$ cat src/rtl/freq_meas_sched.sv
// Sequential multi-channel frequency meter: counts rising edges of each
// masked channel over a fixed gate window and reports one result per channel.
module freq_meas_sched #(
    parameter int Bits    = 16,
    parameter int GateLen = 1000,
    parameter int Chans   = 4,
    localparam int ChanW  = (Chans > 1) ? $clog2(Chans) : 1
) (
    input  logic             Clk,
    input  logic             nReset,
    input  logic             Start,
    input  logic [Chans-1:0] ChanMask,
    input  logic [Chans-1:0] Signals,
    output logic             Busy,
    output logic             Done,
    output logic [Bits-1:0]  Result,
    output logic [ChanW-1:0] ResultChan,
    output logic             ResultValid,
    output logic             Overflow
);

    localparam int GW = (GateLen > 2) ? $clog2(GateLen) : 1;

    typedef enum logic [1:0] {
        S_IDLE,
        S_GATE,
        S_REPORT,
        S_DONE
    } state_t;

    state_t           r_state;
    logic [Chans-1:0] r_sync1;
    logic [Chans-1:0] r_sync2;
    logic [Chans-1:0] r_hist;
    logic [Chans-1:0] r_mask;
    logic [ChanW-1:0] r_sel;
    logic [GW-1:0]    r_gate;
    logic [Bits-1:0]  r_cnt;
    logic             r_ovf;
    logic             r_busy;
    logic             r_done;
    logic             r_valid;
    logic [Bits-1:0]  r_result;
    logic [ChanW-1:0] r_rchan;
    logic             r_ovf_out;

    logic [Chans-1:0] w_pulse;
    logic             w_edge;
    logic             w_sat;
    logic [Bits-1:0]  w_cnt_next;
    logic             w_ovf_next;
    logic [ChanW-1:0] w_first;
    logic             w_has_first;
    logic [ChanW-1:0] w_next;
    logic             w_has_next;

    // Every channel keeps its own history, so switching channels never fakes an edge.
    always_ff @(posedge Clk or negedge nReset) begin
        if (!nReset) begin
            r_sync1 <= '0;
            r_sync2 <= '0;
            r_hist  <= '0;
        end else begin
            r_sync1 <= Signals;
            r_sync2 <= r_sync1;
            r_hist  <= r_sync2;
        end
    end

    assign w_pulse    = r_sync2 & ~r_hist;
    assign w_edge     = w_pulse[r_sel];
    assign w_sat      = &r_cnt;
    assign w_cnt_next = (w_edge && !w_sat) ? r_cnt + 1'b1 : r_cnt;
    assign w_ovf_next = r_ovf | (w_edge & w_sat);

    always_comb begin
        w_first     = '0;
        w_has_first = 1'b0;
        w_next      = '0;
        w_has_next  = 1'b0;
        for (int i = Chans - 1; i >= 0; i--) begin
            if (ChanMask[i]) begin
                w_first     = ChanW'(i);
                w_has_first = 1'b1;
            end
            if (r_mask[i] && (i > int'(r_sel))) begin
                w_next     = ChanW'(i);
                w_has_next = 1'b1;
            end
        end
    end

    always_ff @(posedge Clk or negedge nReset) begin
        if (!nReset) begin
            r_state   <= S_IDLE;
            r_mask    <= '0;
            r_sel     <= '0;
            r_gate    <= '0;
            r_cnt     <= '0;
            r_ovf     <= 1'b0;
            r_busy    <= 1'b0;
            r_done    <= 1'b0;
            r_valid   <= 1'b0;
            r_result  <= '0;
            r_rchan   <= '0;
            r_ovf_out <= 1'b0;
        end else begin
            r_done  <= 1'b0;
            r_valid <= 1'b0;
            unique case (r_state)
                S_IDLE: begin
                    if (Start) begin
                        r_mask <= ChanMask;
                        r_busy <= 1'b1;
                        if (w_has_first) begin
                            r_sel   <= w_first;
                            r_gate  <= '0;
                            r_cnt   <= '0;
                            r_ovf   <= 1'b0;
                            r_state <= S_GATE;
                        end else begin
                            r_done  <= 1'b1;
                            r_state <= S_DONE;
                        end
                    end
                end
                S_GATE: begin
                    r_gate <= r_gate + 1'b1;
                    r_cnt  <= w_cnt_next;
                    r_ovf  <= w_ovf_next;
                    // Last gate cycle still counts, so report the updated totals.
                    if (r_gate == GW'(GateLen - 1)) begin
                        r_result  <= w_cnt_next;
                        r_rchan   <= r_sel;
                        r_ovf_out <= w_ovf_next;
                        r_valid   <= 1'b1;
                        r_state   <= S_REPORT;
                    end
                end
                S_REPORT: begin
                    if (w_has_next) begin
                        r_sel   <= w_next;
                        r_gate  <= '0;
                        r_cnt   <= '0;
                        r_ovf   <= 1'b0;
                        r_state <= S_GATE;
                    end else begin
                        r_done  <= 1'b1;
                        r_state <= S_DONE;
                    end
                end
                S_DONE: begin
                    r_busy  <= 1'b0;
                    r_state <= S_IDLE;
                end
                default: r_state <= S_IDLE;
            endcase
        end
    end

    assign Busy        = r_busy;
    assign Done        = r_done;
    assign Result      = r_result;
    assign ResultChan  = r_rchan;
    assign ResultValid = r_valid;
    assign Overflow    = r_ovf_out;

endmodule
$ cat config.mk
export PLATFORM = ihp-sg13g2
export DESIGN_NAME = freq_meas_sched
export DESIGN_NICKNAME = d
export VERILOG_FILES = /design/src/rtl/freq_meas_sched.sv
export SDC_FILE = /design/constraint.sdc
export NUM_CORES = 1
export LEC_CHECK = 0
export BUFFER_PORTS_ARGS = -buffer_cell sg13g2_buf_2
export CAP_MARGIN = 20
export CORE_ASPECT_RATIO = 0.9
export CORE_MARGIN = 20
export CORE_UTILIZATION = 31
export CTS_CLUSTER_DIAMETER = 50
export DETAILED_ROUTE_END_ITERATION = 6
export PLACE_DENSITY_LB_ADDON = 0.2
export SYNTH_ARGS = -nofsm -noshare
export SYNTH_HDL_FRONTEND = slang
export SYNTH_SLANG_ARGS = --single-unit
$ cat constraint.sdc
create_clock -name Clk -period 1.7 [get_ports Clk]
set_clock_uncertainty 0.05 [all_clocks]
set_input_delay 0.34 -clock Clk [delete_from_list [all_inputs] [get_ports Clk]]
set_output_delay 0.34 -clock Clk [all_outputs]
set_load 0.02 [all_outputs]
After elaboration in Yosys (flattened, before gate mapping). Index checks and enable logic that the tools add are counted. W data, S select, Z words.

Bitwise gates (word level): 4. Muxes and demuxes: 46. Reduce and logical (&&, ||, !) cells: 16. Order comparisons: 4. Equality and inequality tests: 8. $add $sub $neg: 2.

Operators with widths (count): $mux W16 (4); $pmux W16 S3 (1); $mux W10 (3); $pmux W10 S3 (1); $mux W2 (14); $mux W1 (17); $add A16 B1 Y16 const B (1); $reduce_and A16 Y1 (1); $add A10 B1 Y10 const B (1); $eq A10 B10 Y1 const B (1); $ne A2 B2 Y1 const B (4); $pmux W2 S4 (1); $reduce_and A2 Y1 (4); $reduce_and A4 Y1 (2); $and A4 B4 Y4 (1); $eq A2 B2 Y1 const B (2); $gt A2 B2 Y1 const A (2); $logic_and A1 B1 Y1 (4); $not A4 Y4 (1); $pmux W1 S2 (2); $pmux W2 S2 (1); $reduce_bool A2 Y1 (2); $lt A2 B3 Y1 const B (1); $pmux W1 S3 (1); 8 further kinds (8).

Register bits: 69. Output and inout bits: 22.

Longest topological paths before layout. Gate-level depths: netlist of the first run.

Depth in word-level cells: 7. Depth in mapped cells: 8.

Least setup slack after synthesis of the first run. Ideal clock, no wire load.

Kind: input to register. Start: in ChanMask[3]. End: reg r_gate[4]. Data required time: 1.528 ns. Setup time: 0.122 ns. Setup slack: 0.426 ns. Arrival time: 1.102 ns. Cell stages on the path: 7. Cells stage by stage: or4_1 a21oi_1 a221oi_1 buf_2 buf_4 nand3_1 mux2_1.

Cells in the longest elaborated chain, start to end: 6.

RTL lines: start, declared (RTL line 12) `input logic [Chans-1:0] ChanMask,`; $mux W1 (4 in series) (RTL line 82) `if (ChanMask[i]) begin`; $ne A2 B2 Y1 (no line); $reduce_and A4 Y1 (no line); end signal, assigned (RTL line 128) `r_gate <= r_gate + 1'b1;`; end, declared (RTL line 37) `logic [GW-1:0] r_gate;`.

Every way passes these cells. A chain may end at the register's enable or synchronous reset.

Worst setup path after layout of the first run.
Start: reg r_cnt[2]. End: reg r_result[10], in the netlist Result[10].

Cells in the longest elaborated chain, start to end: 4. Elaborated cells between the ends (all ways): 5.

RTL lines: start, declared (RTL line 38) `logic [Bits-1:0] r_cnt;`; start signal, assigned (RTL line 129) `r_cnt <= w_cnt_next;`; branches (longest 3 deep; another with $add A16 B1 Y16); $mux W16 * (RTL line 73) `assign w_cnt_next = (w_edge && !w_sat) ? r_cnt + 1'b1 : r_cnt;`; end signal, assigned (RTL line 133) `r_result <= w_cnt_next;`; end, declared (RTL line 43) `logic [Bits-1:0] r_result;`.

Mark *: on every way between the ends.

==> flow_summary.toml, run 1 <==
[pwr]
irDropWorstVdd_mv = 9.76
clkPwrFrac_pct = 37.2
p_int_mw = 4.21
power.density_nw_per_um2 = 727
power.switching_mw = 1.19
seqPwrFrac_pct = 46.7
p_leak_nw = 778
p_comb_share_pct = 16.1
power.share.switching_pct = 22.0

[global_route]
grt_max_degree = 17
metal4_usage_pct = 0
antenna_found_initial = 0
grtUsagemetal2_pct = 10.1
grt_pass1_vias = 2729
busiest_layer = "Metal2"
grt_pass1_wl_um = 16700
grt.total_usage_pct = 4.46
grt_use_metal3_pct = 7.95
gr-total-overflow = 0

[worst_setup_path]
cpPeakStageDelay_ps = 300
path_buf_inv = 0
reg2reg_from = "r_cnt[2]"
cp-startpoint = "r_cnt[2]"
critical_path_class = "reg -> reg"
crit_fanout = 7
required_ps = 1820
cp-end-kind = "flip-flop"
crit_family = "simple AND/OR/NAND/NOR gates"
start_kind = "flip-flop"
crit_top_cell = "nand4_1"
cp_slowest_cell = "nand4_1"
arrival_ps = 1540
crit_chain = "nand4_1 > a21oi_1 > nand4_1 > xnor2_1 > o21ai_1"

[logic_synthesis]
syn_area_per_cell_sq_um = 17.8
ys_seq_elements = 68
synth.distinct_cells = 34
ys_seq_area_share_pct = 53.4
synth_simple_gate_area_share_pct = 21.6
synth_nets = 362
synth_area_sq_um = 6240
synthFlopType = "dfrbpq_1"
synthMuxAreaShare_pct = 5.58
synth_compound_area_share_pct = 10.9
synth_comb_area_leader = "simple AND/OR/NAND/NOR gates"
synthCells = 351
synth_warnings = 1
synth_xor_area_share_pct = 3.02

[sta]
slew_headroom_pct = 83.8
timing.hold.ws_ps = 84.1
post-route-min-period_ps = 1420
tightest_slew_ps = 405
worst_slack_ps = 278
rsz0062_at_grt = "no"
setup_viol = 0
finalHoldViolCount = 0
drv_fanout = 1
setup_tns_ps = 0
drv_slew = 0
fin_crit_sh_pct = 83.7
fmax_ghz = 0.703

[floorplanning]
placementRows = 34
ios = 33
core_area_sq_um = 19200
die_y_um = 175
dieWidth_um = 190
tap_cells = 0
initial_utilization_pct = 32.5
dieArea_sq_um = 33100

[clocking]
tritoncts = "done"
clock_sinks = 68
path_clk_slew_ps = 30
htree_levels = 4
cts_buffers = 17
clockRootBuffer = "buf_8"
cts-resized-gates = 0
ctsHoldBuffers = 0
cts_max_path_buffers = 2
post-cts-setup-buffer-count = 0
clk_latency_ps = 300

[layout]
layout-drive-gt1-share_pct = 14.9
n_fill_cell = 1211
final_util_pct = 38.7
synthToLayoutAreaGrowth_pct = 19.0
diodes = 0
nets = 431

[place]
io_buffer_count = 32
place_ws_ps = 223
place.gp.congestion = 0.491
place_hpwl_um = 7540

[min_path]
hp-class = "in -> reg"
min-delay-start = "Signals[3]"

[routing]
drt-total-wl_um = 10200
postRouteAntennaNets = 0
via_per_inst = 5.94
drcViolationCount = 0
wl_per_cell_um = 23.8
drtPass1Iterations = 4
drt_iter0_drc = 94
via_count = 2556

[run]
maxCapViolations = 0

[status]
status = "finished, violations left"
violations = "max-fanout violations"
-- cell usage in the layout, fill, tap and decap left out, types with 2 or more instances in the layout --
| cell | n |
|---|---|
| a21o_1 | 10 |
| a21oi_1 | 17 |
| a221oi_1 | 2 |
| a22oi_1 | 5 |
| and2_1 | 20 |
| and3_1 | 5 |
| and4_1 | 5 |
| buf_1 | 30 |
| buf_16 | 16 |
| buf_2 | 37 |
| buf_4 | 3 |
| dfrbpq_1 | 68 |
| inv_1 | 31 |
| mux2_1 | 15 |
| mux4_1 | 2 |
| nand2_1 | 34 |
| nand2b_1 | 8 |
| nand3_1 | 22 |
| nand4_1 | 10 |
| nor2_1 | 12 |
| nor2b_1 | 10 |
| nor3_1 | 5 |
| nor4_1 | 2 |
| nor4_2 | 3 |
| o21ai_1 | 33 |
| or2_1 | 4 |
| or3_1 | 2 |
| xnor2_1 | 12 |
-- area by class of cell --
cell class / count / area (sq um) / area share (%)
clock buffer: 17 / 749 / 10.1
clock inverter: 12 / 65.3 / 0.879
inverter: 21 / 122 / 1.64
multi-input combinational: 242 / 2560 / 34.5
sequential: 68 / 3330 / 44.8
timing repair buffer: 70 / 597 / 8.04
-- worst register-to-register path, stage delays in order (launching register included) --
cell and delay (ps):
dfrbpq_1 250, nand4_1 300, a21oi_1 230, nand4_1 230
xnor2_1 150, o21ai_1 80
-- routing by layer --
| layer | wire, um | vias to the layer above |
|---|---|---|
| Metal1 | - | 1421 |
| Metal2 | 5180 | 1114 |
| Metal3 | 4950 | 21 |
| Metal4 | 86 | 0 |
| Metal5 | 0 | - |
-- per-stage QoR --
| step | area (sq um) | power (mW) | instances |
|---|---|---|---|
| 6_report | 7430 | 5.40 | 430 |
| 5_1_grt | 7430 | 5.62 | 430 |
| 4_1_cts | 7430 | 5.46 | 430 |
| 3_5_place_dp | 6610 | 3.42 | 401 |
| 3_3_place_gp | 6610 | 3.42 | 401 |
| 2_1_floorplan | 6240 | 3.15 | 351 |
-- power groups by stage --
| stage | clock network (mW) | logic, mW | registers (mW) |
|---|---|---|---|
| 3_3_place_gp | 0 | 0.879 | 2.54 |
| 5_1_grt | 2.12 | 0.970 | 2.54 |
| 4_1_cts | 2.05 | 0.884 | 2.52 |
| 3_5_place_dp | 0 | 0.880 | 2.54 |
| 2_1_floorplan | 0 | 0.635 | 2.51 |
| 6_report | 2.01 | 0.871 | 2.52 |
-- final timing paths --
check,cells past startpoint,slack (ps),end
max in group asynchronous,3,910,Result[6]
min in group asynchronous,2,330,r_cnt[8]
max,5,280,Result[10]
min reg2reg,0,140,r_sync2[1]
min,1,80,r_sync1[3]
max reg2reg,5,280,Result[10]
-- state kept, by name, summed over array words and instances (netlist names) --
name and count:
r_sel 2, Done 1, Overflow 1, r_cnt 16
Result 16, r_state 2, r_sync2 4, Busy 1
r_sync1 4, ResultValid 1, r_gate 10, r_mask 3
ResultChan 2, r_hist 4, r_ovf 1
-- kinds of logic after synthesis --
logic type             after synthesis
AND/OR/NAND/NOR                    144
AO/OA/AOI/OAI                       68
flip-flops                          68
buffers and inverters               41
multiplexers                        17
XOR/XNOR                            13
-- Yosys cell counts, drive strengths merged, types with 12 or more instances --
cell type	instances	share of area, %
nand2	34	4.0
buf	20	3.6
mux2	15	4.4
dfrbpq	68	53
a21oi	18	2.7
and2	20	2.9
nand3	22	3.2
nor2	12	1.4
inv	21	1.9
o21ai	33	4.8
xnor2	12	2.8
No activity file was read; power rests on OpenSTA's default activity.
==> inputs of run 2 (changes only) <==
Clock period 1.7 ns to 1.25 ns, I/O delays scaled along.
==> run 2 against run 1 <==
The flow finishes with violations (max-fanout violations, negative setup slack). Global-route usage increased by 0.21 points. Worst hold slack better by 39 ps. Combinational power up 68%. Die area unchanged. Critical path depth is 1 higher. Critical endpoint is now r_cnt[7]. Largest cell class unchanged.
==> flow_summary.toml, run 2 (synthesized netlist as in run 1, its figures left out) <==
[routing]
via_per_inst = 5.66
drt-total-wl_um = 10900
drt_iter0_drc = 62
via_count = 2788
wl_per_cell_um = 22.1
drtPass1Iterations = 4
drcViolationCount = 0
postRouteAntennaNets = 0

[place]
place.gp.congestion = 0.491
place_hpwl_um = 8150
placed_area_sq_um = 7080
io_buffer_count = 32

[worst_setup_path]
start_kind = "flip-flop"
arrival_ps = 1410
required_ps = 1380
cp-end-kind = "flip-flop"
critical_path_class = "reg -> reg"
r2r_end = "r_cnt[7]"
reg2reg_from = "r_sel[1]"
crit_fanout = 5
rrSetupSlack_ps = -30
r2r_cells = 6

[floorplanning]
ios = 33
dieArea_sq_um = 33100
die_y_um = 175
initial_utilization_pct = 32.5
tap_cells = 0
core_area_sq_um = 19200
dieWidth_um = 190
placementRows = 34

[layout]
final_cell_mix = "67 x buf_1, 66 x dfrbpq_1, 49 x buf_2"
design_area_sq_um = 8080
diodes = 0
multi_input_area_sq_um = 2610
final_common_cell = "buf_1"
n_fill_cell = 1190
nets = 494
regArea_sq_um = 3330
synthToLayoutAreaGrowth_pct = 29.4
layout-drive-gt1-share_pct = 19.1

[sta]
rsz0062_at_grt = "yes"
timing.hold.ws_ps = 123
tightest_slew_ps = 235
post-route-min-period_ps = 1280
fin_crit_sh_pct = 102
fmax_ghz = 0.782
setup_viol = 3
drv_slew = 0
drv_fanout = 1
finalHoldViolCount = 0
slew_headroom_pct = 90.6
worst_slack_ps = -29.4

[clocking]
cts_max_path_buffers = 2
tritoncts = "done"
clock_sinks = 68
htree_levels = 4
clockRootBuffer = "buf_8"
cts_buffers = 17
path_clk_slew_ps = 30
clk_latency_ps = 290

[pwr]
irDropWorstVdd_mv = 9.08
p_leak_nw = 743
power.density_nw_per_um2 = 939
finalPower_mw = 7.59

[run]
maxCapViolations = 0

[global_route]
antenna_found_initial = 0
grt_pass1_wl_um = 17800
grt_pass1_vias = 2990
grt.total_usage_pct = 4.66
gr-total-overflow = 0
grt_max_degree = 17

[min_path]
hp-class = "in -> async"

[status]
status = "finished, violations left"
violations = "max-fanout violations, negative setup slack"
==> run 2: metrics by stage <==
stage               TNS [ps]  util, %  instances  worst slack [ps]
finish                 -49.3     42.1        493             -29.4
global route            -742     42.1        493             -79.7
CTS                    -11.4     41.6        490             -6.07
detailed placement     -1000     36.9        455             -74.3
global placement        -645     36.9        455             -45.2
floorplan                  0        -        351              66.1
==> run 2: worst max path at each step <==
stage / start / end / slack [ps] / cells after the start
6_report: r_sel[1] / r_cnt[7] / -30 / 6
5_1_grt: r_cnt[9] / r_cnt[13] / -80 / 7
4_1_cts: r_sel[1] / r_cnt[7] / -6 / 6
3_5_place_dp: ChanMask[3] / r_cnt[3] / -70 / 8
3_3_place_gp: ChanMask[3] / r_cnt[7] / -50 / 8
2_1_floorplan: ChanMask[3] / r_gate[4] / 70 / 7
==> run 2: repair_timing <==
action | in CTS | in global routing
hold endpoints to repair | 4 | 0
setup buffers | 2 | 3
setup endpoints to repair | 11 | 38
pin swaps | 4 | 10
hold buffers | 4 | 0
gates resized for setup | 1 | 16
==> run 2: layout make-up <==
class                      instances  area share, %
inverter                          21           1.50
clock buffer                      17           9.27
timing repair buffer             133           14.9
sequential                        68           41.3
clock inverter                    12          0.808
multi-input combinational        242           32.2
==> run 2: worst max-delay path, cell delays in order, from the launching register on <==
cell and delay, ps:
dfrbpq_2 200, inv_4 50, mux4_1 310, buf_1 130, nor4_2 210, and2_1 130
mux2_1 90
==> run 2: metal layers <==
layer | global-route usage, % | wire length, um
Metal2 | 10.8 | 5740
Metal3 | 8.12 | 5120
Metal4 | 0 | 29
Metal5 | 0 | 2
==> run 2: where the power goes <==
group	internal [mW]	total (mW)	switching, mW
combinational	0.687	1.46	0.776
clock	1.94	2.74	0.796
sequential	3.28	3.39	0.112
total	5.90	7.59	1.68
